### src/rtl/mux_pkg.sv
// ---------------------------------------------------------------------------
// mux_pkg
// Shared constants for the N-to-1 registered multiplexer family.
//   MODE_FIXED / MODE_RR : values of the Mode input
//   DATA_W               : default CPU datapath word width
// ---------------------------------------------------------------------------
package mux_pkg;

    localparam logic MODE_FIXED = 1'b0;
    localparam logic MODE_RR    = 1'b1;
    localparam int   DATA_W     = 16;

endpackage : mux_pkg

### src/rtl/mux_rr_arbiter.sv
// ---------------------------------------------------------------------------
// mux_rr_arbiter
// Rotating-priority arbiter. The search for a valid channel starts at ptr
// and wraps around; after a granted transfer ptr moves just past the winner.
// Ports:
//   clk       in   clock, rising edge
//   rst_n     in   asynchronous active-low reset (ptr -> 0)
//   valid     in   N per-channel request
//   advance   in   a transfer to the granted channel happens this cycle
//   grant     out  SW index of the first valid channel from ptr
//   any_valid out  at least one channel is requesting
// ---------------------------------------------------------------------------
module mux_rr_arbiter
    import mux_pkg::*;
#(
    parameter  int N  = 4,
    localparam int SW = (N > 1) ? $clog2(N) : 1
) (
    input  logic          clk,
    input  logic          rst_n,
    input  logic [N-1:0]  valid,
    input  logic          advance,
    output logic [SW-1:0] grant,
    output logic          any_valid
);

    logic [SW-1:0] ptr;

    always_comb begin
        int idx;
        idx       = 0;
        grant     = '0;
        any_valid = 1'b0;
        for (int k = 0; k < N; k++) begin
            idx = (int'(ptr) + k) % N;
            if (!any_valid && valid[idx]) begin
                any_valid = 1'b1;
                grant     = SW'(idx);
            end
        end
    end

    always_ff @(posedge clk or negedge rst_n) begin
        if (!rst_n) begin
            ptr <= '0;
        end else if (advance) begin
            // ptr = (grant + 1) mod N, written so non-power-of-two N wraps
            ptr <= (int'(grant) == N - 1) ? '0 : grant + SW'(1);
        end
    end

endmodule : mux_rr_arbiter

### src/rtl/mux_nn1_reg.sv
// ---------------------------------------------------------------------------
// mux_nn1_reg
// N-to-1 registered multiplexer with valid/ready handshaking on every input
// channel and on the output. One output register; loads whenever it is empty
// or being drained, so full throughput is kept with no bubble.
// Optional feature macro: MUX_RR_EN builds the round-robin arbiter and makes
// the Mode input select between fixed (S) and round-robin granting. Without
// it, Mode is ignored and the grant is always S.
// Ports:
//   Clock      in   clock, rising edge
//   Resetn     in   asynchronous active-low reset
//   Hyrje      in   N*WIDTH channel data, channel i at [i*WIDTH +: WIDTH]
//   Valid_in   in   N per-channel valid
//   Ready_in   out  N per-channel accept (at most one bit set)
//   S          in   SW fixed-mode channel select
//   Mode       in   0 fixed select, 1 round-robin (MUX_RR_EN only)
//   Dalja      out  WIDTH registered output word
//   Kanali     out  SW index of the channel that produced Dalja
//   Valid_out  out  output register holds data
//   Ready_out  in   consumer accepts Dalja
// ---------------------------------------------------------------------------
module mux_nn1_reg
    import mux_pkg::*;
#(
    parameter  int WIDTH = DATA_W,
    parameter  int N     = 4,
    localparam int SW    = (N > 1) ? $clog2(N) : 1
) (
    input  logic             Clock,
    input  logic             Resetn,
    input  logic [N*WIDTH-1:0] Hyrje,
    input  logic [N-1:0]     Valid_in,
    output logic [N-1:0]     Ready_in,
    input  logic [SW-1:0]    S,
    input  logic             Mode,
    output logic [WIDTH-1:0] Dalja,
    output logic [SW-1:0]    Kanali,
    output logic             Valid_out,
    input  logic             Ready_out
);

    logic          load_ok;
    logic          gnt_ok;
    logic [SW-1:0] gnt;
    logic          sel_valid;
    logic          xfer;
    logic signed [WIDTH-1:0] sel_data;

    logic signed [WIDTH-1:0] dalja_p1;
    logic [SW-1:0]           kanali_p1;
    logic                    vld_p1;

    assign load_ok = !vld_p1 | Ready_out;

`ifdef MUX_RR_EN
    logic [SW-1:0] rr_grant;
    logic          rr_any;
    logic          rr_mode;

    assign rr_mode = (Mode == MODE_RR);

    mux_rr_arbiter #(.N(N)) u_arb (
        .clk       (Clock),
        .rst_n     (Resetn),
        .valid     (Valid_in),
        .advance   (xfer & rr_mode),
        .grant     (rr_grant),
        .any_valid (rr_any)
    );

    always_comb begin
        if (rr_mode) begin
            gnt    = rr_grant;
            gnt_ok = rr_any;
        end else begin
            gnt    = S;
            gnt_ok = (int'(S) < N);
        end
    end
`else
    logic unused_mode;
    assign unused_mode = Mode;
    assign gnt         = S;
    assign gnt_ok      = (int'(S) < N);
`endif

    // Decode the grant: select data/valid and raise the one matching Ready_in.
    // An out-of-range select matches no channel, so nothing is accepted.
    always_comb begin
        sel_valid = 1'b0;
        sel_data  = '0;
        Ready_in  = '0;
        for (int i = 0; i < N; i++) begin
            if (gnt == SW'(i)) begin
                sel_valid   = Valid_in[i];
                sel_data    = Hyrje[i*WIDTH +: WIDTH];
                Ready_in[i] = load_ok & gnt_ok;
            end
        end
    end

    assign xfer = gnt_ok & load_ok & sel_valid;

    // ---- stage p1: output register ----
    always_ff @(posedge Clock or negedge Resetn) begin
        if (!Resetn) begin
            vld_p1    <= 1'b0;
            dalja_p1  <= '0;
            kanali_p1 <= '0;
        end else if (xfer) begin
            vld_p1    <= 1'b1;
            dalja_p1  <= sel_data;
            kanali_p1 <= gnt;
        end else if (Ready_out) begin
            vld_p1    <= 1'b0;
        end
    end

    assign Dalja     = dalja_p1;
    assign Kanali    = kanali_p1;
    assign Valid_out = vld_p1;

endmodule : mux_nn1_reg
### config.mk
export PLATFORM = asap7
export DESIGN_NAME = mux_nn1_reg
export DESIGN_NICKNAME = d
export VERILOG_FILES = /design/src/rtl/mux_pkg.sv /design/src/rtl/mux_rr_arbiter.sv /design/src/rtl/mux_nn1_reg.sv
export SDC_FILE = /design/constraint.sdc
export NUM_CORES = 1
export LEC_CHECK = 0
export ABC_AREA = 1
export BUFFER_PORTS_ARGS = -buffer_cell BUFx2_ASAP7_75t_R
export CAP_MARGIN = 20
export CORE_ASPECT_RATIO = 0.9
export CORE_UTILIZATION = 35
export CORNER = BC
export CTS_CLUSTER_DIAMETER = 5
export CTS_CLUSTER_SIZE = 8
export DETAILED_ROUTE_END_ITERATION = 12
export PLACE_DENSITY = 0.69
export SLEW_MARGIN = 15
export SYNTH_ARGS = -nofsm -noshare
export SYNTH_HDL_FRONTEND = slang
export SYNTH_HIERARCHICAL = 1
export SYNTH_MINIMUM_KEEP_SIZE = 0
export SYNTH_SLANG_ARGS = --single-unit
### constraint.sdc
# times in ps, capacitances in fF
create_clock -name Clock -period 290 [get_ports Clock]
set_clock_uncertainty 15 [all_clocks]
set_input_delay 29 -clock Clock [delete_from_list [all_inputs] [get_ports Clock]]
set_output_delay 29 -clock Clock [all_outputs]
set_load 0.5 [all_outputs]
# Word level (Yosys, flattened, before mapping)
# Cells that the tools add are included.
dict set report totals {
  inputBits 74
  regBits 19
}
dict set report op_classes {
  muxes 14
  bitwise_logic 2
  reduce_logical 3
  n_eq_ne 3
}
# op count
set ops {}
lappend ops {{16-bit 2-to-1 mux} 4}
lappend ops {{1-bit 2-to-1 mux} 10}
lappend ops {{2-bit == test (second input constant)} 2}
lappend ops {{2-bit by 1-bit == test with 1-bit output (second input constant)} 1}
lappend ops {{2-bit zero test} 1}
lappend ops {{2-bit nonzero test} 1}
lappend ops {{1-bit bitwise AND} 1}
lappend ops {{1-bit zero test} 1}
lappend ops {{1-bit bitwise OR} 1}

# Longest topological paths before layout
# Gate-level depths: netlist (run 1).
dict set report logic_depth {
  word_depth 7
  depth_mapped 8
  depth_no_buf 7
}

# Worst setup path before layout (run 1)
# No wires, ideal clock.
dict set report synth_timing {
  path_type {reg-to-reg}
  start {reg vld_p1 (netlist: Valid_out)}
  end {reg vld_p1 (netlist: Valid_out)}
  path_stages_with_launch 7
  setup_time_ps 15.1
  n_path_buf 2
  t_arrival_ps 168.2
  t_required_ps 259.9
  path_slack_ps 91.7
  path_cell_list {DFFASRHQNx1 -> NOR2x1 -> AOI21x1 -> BUFx6f -> OAI21x1 -> BUFx12f -> NAND2x1}
}
dict set report synth_between {
  elab_chain_cells 4
  word_cells_on_any_way 5
}
# item line
set synth_lines {}
lappend synth_lines {{start: declaration} mux_nn1_reg.sv:51} ;# logic vld_p1;
lappend synth_lines {{start signal: assignment} mux_nn1_reg.sv:107} ;# vld_p1 <= 1'b0;
lappend synth_lines {{start signal: assignment} mux_nn1_reg.sv:111} ;# vld_p1 <= 1'b1;
lappend synth_lines {{start signal: assignment} mux_nn1_reg.sv:115} ;# vld_p1 <= 1'b0;
lappend synth_lines {{1-bit zero test *} mux_nn1_reg.sv:53} ;# assign load_ok = !vld_p1 | Ready_out;
lappend synth_lines {{1-bit bitwise OR *} mux_nn1_reg.sv:53}
lappend synth_lines {{1-bit bitwise AND *} mux_nn1_reg.sv:102} ;# assign xfer = gnt_ok & load_ok & sel_valid;
lappend synth_lines {{1-bit 2-to-1 mux / 2-bit nonzero test (equally long branches)} n/a}
# Mark *: on every way between the ends. The rest lies on a longest branch, timed or not.
# A chain may end at the register's enable or synchronous reset.

# Final worst setup path (run 1)
dict set report layout_timing {
  start {in S[1]}
  end {reg dalja_p1[8] (netlist: Dalja[8])}
}
dict set report layout_between {
  elab_chain_cells 6
  word_cells_on_any_way 13
}
# item line
set layout_lines {}
lappend layout_lines {{start: declaration} mux_nn1_reg.sv:34} ;# input logic [SW-1:0] S,
lappend layout_lines {{2-bit zero test} mux_nn1_reg.sv:94} ;# if (gnt == SW'(i)) begin
lappend layout_lines {{1-bit 2-to-1 mux (4 in a row)} mux_nn1_reg.sv:94}
lappend layout_lines {{1-bit bitwise AND} mux_nn1_reg.sv:102}
lappend layout_lines {{end signal: assignment} mux_nn1_reg.sv:112} ;# dalja_p1 <= sel_data;
lappend layout_lines {{end: declaration} mux_nn1_reg.sv:49} ;# logic signed [WIDTH-1:0] dalja_p1;
# Several ways; a longest one is shown, not always the timed one.

==> impl_metrics.ini, run 1 <==
[layout]
final_cell_mix = BUFx2 (101), AOI21x1 (60), INVx1 (45)
insertedDiodeCount = 0
area_delta_synth_final_pct = 32.68
drive_above_1_share_pct = 40.63
fin_area_um2 = 36.70
final_common_cell = BUFx2
final_util_pct = 48.50
finalNonFillerCells = 407
fillCellCount = 451
fin_nets = 422

[pwr]
sw_frac_of_total_pct = 39.73
comb_power_share_pct = 53.5
vdd_drop_max_v = 0.002554
seqPwrFrac_pct = 33.9
p_sw_uw = 152.9
p_leak_nw = 18.60
powerDensity_nw_per_um2 = 10490
clockPowerShare_pct = 12.6
p_int_uw = 231.9

[floorplanning]
die_area_um2 = 118.6
die_w_um = 11.37
row_count = 30
start_util_pct = 36.55
core_area_um2 = 75.67
io_pins = 97
die_h_um = 10.43

[global_routing]
grt_overflow_total = 0
grt_first_pass_wirelength_um = 1001
grt_pass1_vias = 2262
grt_usage_pct = 6.530
grt_max_degree = 27

[setup_path]
worstPathMaxFanout = 26
cp.arrival_ps = 220
end_kind = register
cp.required_ps = 305
cp-start-kind = primary input
crit_type = primary input to register
regToRegSetupSlack_ps = 94

[clock_tree]
htree_num_levels = 1
numCtsBuffers = 3
clockBufferDepth = 2
tritoncts = done
cts.sinks = 19
cts.clk_slew.worst_paths_ps = 24
cts_root_buf = BUFx2
clk_latency_ps = 33
post-cts-setup-buffers = 0

[routing]
via_per_inst = 5.405
wl_per_cell_um = 1.482
antenna_left = 0
wl_m3_um = 233
drc = 0
dr.pass1.iters = 3
first_iter_violations = 18
drt_wl_total_um = 603
wl_m4_um = 78
vias = 2200
m2_length_um = 241

[logic_synthesis]
yosysWarnings = 32
yosys_register_bits = 19
synth_cell_types = 17
ys_seq_area_share_pct = 26.04
synth_area_um2 = 27.66
syn_avg_cell_area_um2 = 0.1172
syn_inst = 236

[timing]
finalHoldViolations = 0
post-route-period-util_pct = 70.59
whs_ps = 4.253
setup_violations = 0
slew_viol_final = 0
tns_ps = 0
post-route-min-period_ps = 204.7
relSlewSlack_pct = 68.74
rsz0062_at_grt = false
worst_pin_slew_ps = 100.0
fmax_mhz = 4885

[run]
cap_violations = 0

[placed_design]
placed_cell_area_um2 = 36.26
hpwl_um = 533.5
place_inst = 401
gp_congestion = 0.5506
port_buffers = 95

[outcome]
status = finished clean

[worst_hold_path]
holdCritPathClass = primary input to register
-- cell type report --
class	count	area, um2	area share, %
tie	19	0.8311	2.265
inverter	45	1.968	5.364
timing repair buffer	103	7.655	20.86
sequential	19	7.203	19.63
clock buffer	4	0.2916	0.7946
multi-input combinational	157	17.00	46.32
tap	60	1.750	4.768
-- repair_timing --
| action | in CTS | in global routing |
|---|---|---|
| resized for setup | 0 | 0 |
| hold endpoints to repair | 19 | 0 |
| hold buffers | 2 | 0 |
-- power by group through the flow --
stage               sequential [mW]  combinational [mW]  clock, mW
finish                        0.130               0.206     0.0486
global route                  0.131               0.218     0.0511
CTS                           0.131               0.209     0.0489
detailed placement            0.134               0.208          0
global placement              0.133               0.206          0
floorplan                     0.133               0.148          0
-- state kept, by name, summed over array words and instances (netlist names) --
name	flops
Dalja	16
Kanali	2
Valid_out	1
-- worst paths after layout --
check	startpoint	cells after the start	to
worst max-delay path	S[1]	7	Dalja[8]$_DFFE_PN0P_
min in group asynchronous	Resetn	3	Dalja[0]$_DFFE_PN0P_
worst max register to register	Valid_out$_DFFE_PN0P_	6	Dalja[3]$_DFFE_PN0P_
worst min register to register	Dalja[13]$_DFFE_PN0P_	3	Dalja[13]$_DFFE_PN0P_
max in group asynchronous	Resetn	3	Valid_out$_DFFE_PN0P_
worst min-delay path	Hyrje[4]	5	Dalja[4]$_DFFE_PN0P_
-- critical path, cell delays in order --
cell and delay (ps):
BUFx2 29, BUFx3 34, NOR2x1 55, AOI21x1 24
AOI21x1 15, NOR2x2 11, NOR2x2 7
-- kinds of logic (layout without fill, tap and decap cells) --
family	after synthesis	count (layout)	share of synthesized area, %
and+or+nand+nor	93	93	34.48
buffers and inverters	59	152	12.34
AOI/OAI and AO/OA	64	64	26.99
other	1	19	0.1581
DFF	19	19	26.04
-- synth_stat cells --
master,count,share of area [%]
NAND2x1,7,2.2
BUFx12f,1,0.95
BUFx2,9,2.4
DFFASRHQNx1,19,26
AND2x2,15,4.7
AND3x1,16,5.1
INVx1,45,7.1
TIEHIx1,1,0.16
BUFx6f,3,1.6
AND2x4,1,0.53
AOI21x1,60,25
BUFx3,1,0.32
NOR3x1,2,1.2
NOR2x1,32,10
NOR2x2,18,9.5
NAND3x1,2,1.2
OAI21x1,4,1.7
-- metrics by stage --
step                total power [mW]  setup WS (ps)
finish                        0.3849          85.30
global route                  0.4009          79.93
CTS                           0.3884          90.09
detailed placement            0.3417          53.76
global placement              0.3393          53.65
floorplan                     0.2807          91.75
-- per-layer routing --
layer	part of all wire (%)	GRT usage [%]
M7	0	0
M4	13	3.556
M5	8.1	3.640
M2	40	15.00
M6	0	0
M3	39	10.41
No activity file was read; power rests on OpenSTA's default activity.
==> run 2, diff against run 1 <==
ABC_AREA = 0   (was 1)
PLACE_DENSITY = 0.73   (was 0.69)
clock period = 170 ps   (was 290 ps; I/O delays follow)
==> run 2 against run 1 <==
  * Largest cell class unchanged
  * Critical path depth down 2
  * Final cell count shrank 1.5%
  * Clock power grew 70%
  * Non-clock buffer count increased by 35
  * Area after synthesis is 14% lower
  * The flow now finishes with violations (negative setup slack)
  * Hold slack got worse by 0.49 ps
  * Via count is 5.3% higher
  * Register-to-register slack got worse by 100 ps
  * Total power up 65%
==> impl_metrics.ini, run 2 <==
[global_routing]
grt_pass1_vias = 2318
grt_max_degree = 32
grt_first_pass_wirelength_um = 1031
grt_usage_pct = 7.501
grt_overflow_total = 0

[timing]
relSlewSlack_pct = 79.78
post-route-min-period_ps = 184.2
finalHoldViolations = 0
rsz0062_at_grt = true
setup_violations = 23
post-route-period-util_pct = 108.3
setup_ws_ps = -14.16
slew_viol_final = 0
worst_pin_slew_ps = 64.71
fmax_mhz = 5430
whs_ps = 3.767

[outcome]
status = finished, violations left
violations = negative setup slack

[floorplanning]
die_h_um = 9.831
io_pins = 97
row_count = 28
die_w_um = 10.70
die_area_um2 = 105.2
core_area_um2 = 65.32
start_util_pct = 36.52

[layout]
fin_area_um2 = 35.97
multi_input_area_um2 = 13.41
area_delta_synth_final_pct = 50.79
final_common_cell = BUFx2
final_cell_mix = BUFx2 (118), INVx1 (37), OA211x2 (35)
insertedDiodeCount = 0
regArea_um2 = 7.203
largest_reg_flops = 16
drive_above_1_share_pct = 57.68
finalNonFillerCells = 401
fin_nets = 420
fillCellCount = 375

[setup_path]
cpMaxStageDelayCell = DFFASRHQNx1
crit_type = register to output port
cp-start-kind = register
end_kind = output port
crit_chain = NOR2x1 -> OR2x2 -> BUFx6f -> NOR2x1 -> BUFx3
cp.arrival_ps = 152
cp.required_ps = 138
worstPathMaxFanout = 5
crit_top_cell = NOR2x1
max_stage_delay_ps = 51

[routing]
wl_m3_um = 285
drc = 0
highest_layer = M5
m2_length_um = 232
wl_per_cell_um = 1.596
vias = 2317
first_iter_violations = 38
drt_wl_total_um = 640
dr.pass1.iters = 3
wl_m4_um = 63
via_per_inst = 5.778
antenna_left = 0

[placed_design]
placed_cell_area_um2 = 33.30
hpwl_um = 506.6
dp_slack_ps = 5.119
place_inst = 368
gp_congestion = 0.5389
port_buffers = 95

[logic_synthesis]
synth-async-reset-ratio_pct = 100.0
synth_area_leaders = DFFASRHQNx1 (30%), OA211x2 (17%), OAI21x1 (8.8%), AOI21x1 (8.3%), INVx1 (6.8%)
syn_inst = 201
ys.flop_type = DFFASRHQNx1
netlist.area_leader.share_pct = 30.20
synth_common_cells = INVx1 (37), OA211x2 (35), DFFASRHQNx1 (19)
synth_area_leader_cell = DFFASRHQNx1
yosys_register_bits = 19
yosysWarnings = 32
synth_cell_types = 18
ys_seq_area_share_pct = 30.20
yosysMostFrequentCell = INVx1
synth_area_um2 = 23.85
syn_avg_cell_area_um2 = 0.1187

[clock_tree]
numCtsBuffers = 3
clockBufferDepth = 2
htree_num_levels = 1
cts_root_buf = BUFx2
cts.clk_slew.worst_paths_ps = 23
tritoncts = done
clk_latency_ps = 33
cts.sinks = 19

[pwr]
vdd_drop_max_v = 0.003664
p_leak_nw = 19.33
powerDensity_nw_per_um2 = 17710
finalPower_uw = 636.9

[run]
cap_violations = 0

[worst_hold_path]
holdCritPathClass = primary input to register
[run 2: cell count changes after synthesis, sizes merged, moves of 2 or more]
cell   before  now
AND2       16    1
BUF        14   16
OR2         0   18
NAND3       2    0
OA211       0   35
INV        45   38
NAND2       7   16
AND3       16    0
AOI21      60   17
OAI21       4   18
NOR3        2    0
NOR2       50    3
AO21        0   17
[run 2: cell families (layout without fill, tap and decap cells)]
kind of cell | count (synthesis) | after routing | synth area share, %
AO/OA/AOI/OAI | 89 | 89 | 42.05
buffers and inverters | 54 | 180 | 13.63
AND/OR/NAND/NOR | 38 | 38 | 13.94
flip-flops | 19 | 19 | 30.20
other | 1 | 19 | 0.1834
[run 2: metrics by stage]
step	TNS [ps]	utilization [%]
after floorplan	-62.81	-
after global placement	0	50.98
after detailed placement	0	50.98
after CTS	-141.5	54.55
after global routing	-293.9	55.07
final	-211.6	55.07
[run 2: path summary, 6_finish.rpt]
path | end | slack (ps) | cells after the start | start
max | Ready_in[0] | -14 | 5 | Valid_out$_DFFE_PN0P_
min | Dalja[11]$_DFFE_PN0P_ | 4 | 5 | Hyrje[27]
max reg2reg | Dalja[15]$_DFFE_PN0P_ | -11 | 6 | Valid_out$_DFFE_PN0P_
min reg2reg | Kanali[0]$_DFFE_PN0P_ | 24 | 1 | Kanali[0]$_DFFE_PN0P_
max in group asynchronous | Dalja[12]$_DFFE_PN0P_ | 116 | 4 | Resetn
min in group asynchronous | Dalja[9]$_DFFE_PN0P_ | 7 | 4 | Resetn
[run 2: critical path, delay by kind of cell, from the launching register on]
family / cells / cell delay (ps)
flip-flops: 1 / 51
buffers and inverters: 2 / 27
AND/OR/NAND/NOR: 3 / 39
[run 2: per-layer routing]
layer  vias to the layer above  track usage [%]
M7                           -                0
M6                           0                0
M5                           0            4.137
M4                          58            2.660
M3                         154            13.70
M2                        1163            16.49
M1                         942                -
[run 2: where the power goes]
part	leakage (nW)	switching [mW]	internal [mW]
Clock	0.174	0.0513	0.0315
Sequential	2.33	0.0211	0.206
Combinational	16.8	0.139	0.188
Total	19.3	0.212	0.425
[run 2: repair_timing]
item / 4_1_cts / 5_1_grt
pin swaps: 5 / 2
hold buffers: 24 / 0
setup buffers: 2 / 4
gates cloned: 0 / 0
endpoints found under the setup margin: 4 / 23
endpoints found under the hold margin: 36 / 0
gates resized for setup: 5 / 2
[run 2: layout make-up]
cell class / instances / area share [%]
well taps: 56 / 4.540
multi-input cells: 127 / 37.29
flip-flops and latches: 19 / 20.02
repair buffers: 138 / 30.24
tie cells: 19 / 2.310
clock buffers: 4 / 0.8107
inverters: 38 / 4.783
==> run 3, diff against run 2 <==
==> constraint.sdc (replaced) <==
# times in ps, capacitances in fF
create_clock -name Clock -period 170 [get_ports Clock]
set_clock_uncertainty 15 [all_clocks]
set_input_delay 8.5 -clock Clock [delete_from_list [all_inputs] [get_ports Clock]]
set_output_delay 8.5 -clock Clock [all_outputs]
set_load 0.5 [all_outputs]
==> run 3 against run 2 <==
  * Final cell count rose by 13%
  * First-iteration DRC count rose by 53%
  * Routed wire length rose by 8.8%
  * Critical path type unchanged
  * Register-to-register slack improved by 5 ps
  * Clock power rose by 2%
  * The run still ends with negative setup slack unresolved
  * Non-clock buffer count rose by 51
  * Fmax rose by 3.4%
  * Global-route usage rose by 0.78 points
  * Setup slack improved by 6.0 ps
  * Cell area rose by 9.8%
  * Total power rose by 5.0%
==> impl_metrics.ini, run 3 (synthesis results as in run 2) <==
[clock_tree]
cts.clk_slew.worst_paths_ps = 25
clockBufferDepth = 2
cts.sinks = 19
tritoncts = done
cts_root_buf = BUFx2
numCtsBuffers = 3
htree_num_levels = 1
clk_latency_ps = 33

[timing]
finalHoldViolations = 0
relSlewSlack_pct = 80.25
fmax_mhz = 5614
setup_violations = 20
post-route-period-util_pct = 104.8
rsz0062_at_grt = true
setup_ws_ps = -8.118
slew_viol_final = 0
post-route-min-period_ps = 178.1
worst_pin_slew_ps = 63.20

[pwr]
vdd_drop_max_v = 0.003904
p_leak_nw = 21.33
finalPower_uw = 668.7
powerDensity_nw_per_um2 = 16930

[setup_path]
max_stage_delay_ps = 52
cpMaxStageDelayCell = DFFASRHQNx1
startpoint = Valid_out$_DFFE_PN0P_
cp.required_ps = 147
worstPathMaxFanout = 7
end_kind = output port
crit_top_cell = NOR2x1
cp.arrival_ps = 155
cp-start-kind = register
rr_startpoint = Valid_out$_DFFE_PN0P_
regToRegSetupSlack_ps = -6
crit_type = register to output port
crit_chain = NOR2x1 -> OR2x2 -> BUFx6f -> NOR2x1 -> BUFx3

[routing]
dr.pass1.iters = 3
wl_per_cell_um = 1.540
drc = 0
first_iter_violations = 58
vias = 2546
wl_m3_um = 321
drt_wl_total_um = 696
wl_m4_um = 63
antenna_left = 0
via_per_inst = 5.633
m2_length_um = 252

[global_routing]
grt_usage_pct = 8.286
grt_first_pass_wirelength_um = 1140
grt_overflow_total = 0
grt_max_degree = 33
grt_pass1_vias = 2588

[layout]
insertedDiodeCount = 0
regArea_um2 = 7.203
drive_above_1_share_pct = 62.88
fin_nets = 471
final_util_pct = 60.47
final_cell_mix = BUFx2 (170), INVx1 (37), OA211x2 (35)
fin_area_um2 = 39.50
final_common_cell = BUFx2
largest_reg_flops = 16
fillCellCount = 361
finalNonFillerCells = 452
area_delta_synth_final_pct = 65.59
multi_input_area_um2 = 13.36

[outcome]
violations = negative setup slack
status = finished, violations left

[placed_design]
dp_slack_ps = 2.553
gp_congestion = 0.5399
placed_cell_area_um2 = 33.50
place_inst = 371
port_buffers = 95
hpwl_um = 515.9

[run]
cap_violations = 0

[floorplanning]
die_h_um = 9.831
die_area_um2 = 105.2
io_pins = 97
start_util_pct = 36.52
row_count = 28
core_area_um2 = 65.32
die_w_um = 10.70

[worst_hold_path]
holdCritPathClass = primary input to register
hp-start = Valid_in[1]
## run 3: metrics by stage
step	TNS, ps	hold WS [ps]
6_report	-85.16	5.023
5_1_grt	-179.3	4.848
4_1_cts	-63.93	4.851
3_5_place_dp	0	2.702
3_3_place_gp	0	2.056
2_1_floorplan	-62.81	-23.40
## run 3: metal layers
layer / GRT usage (%) / share of wire, %
M2: 17.89 / 36
M3: 15.72 / 46
M4: 2.621 / 9.1
M5: 4.455 / 8.3
M6: 0 / 0
M7: 0 / 0
## run 3: cell type report
class,instances,share of cell area (%)
tie,19,2.104
timing repair buffer,189,36.62
multi-input combinational,127,33.81
clock buffer,4,0.7383
inverter,38,4.356
tap,56,4.134
sequential,19,18.24
## run 3: critical path: cells and delay by family (launching register included)
kind / cells / cell delay (ps)
AND/OR/NAND/NOR: 3 / 40
flip-flops: 1 / 52
buffers and inverters: 2 / 28
## run 3: repair_timing
action / in CTS / in global routing
hold buffers: 74 / 1
hold endpoints to repair: 37 / 1
endpoints found under the setup margin: 6 / 22
setup buffers: 1 / 1
cloned: 0 / 1
gates resized for setup: 2 / 2
## run 3: power breakdown
group          total [mW]  switching (mW)  internal (mW)
clock              0.0844          0.0528         0.0315
sequential          0.227          0.0209          0.206
combinational       0.357           0.147          0.210
total               0.669           0.221          0.448
## run 3: final timing paths
path	endpoint	depth (start not counted)
worst max-delay path	Ready_in[0]	5
worst min-delay path	Kanali[0]$_DFFE_PN0P_	5
worst max register to register	Dalja[9]$_DFFE_PN0P_	6
worst min register to register	Kanali[0]$_DFFE_PN0P_	1
max in group asynchronous	Dalja[15]$_DFFE_PN0P_	5
min in group asynchronous	Dalja[8]$_DFFE_PN0P_	5
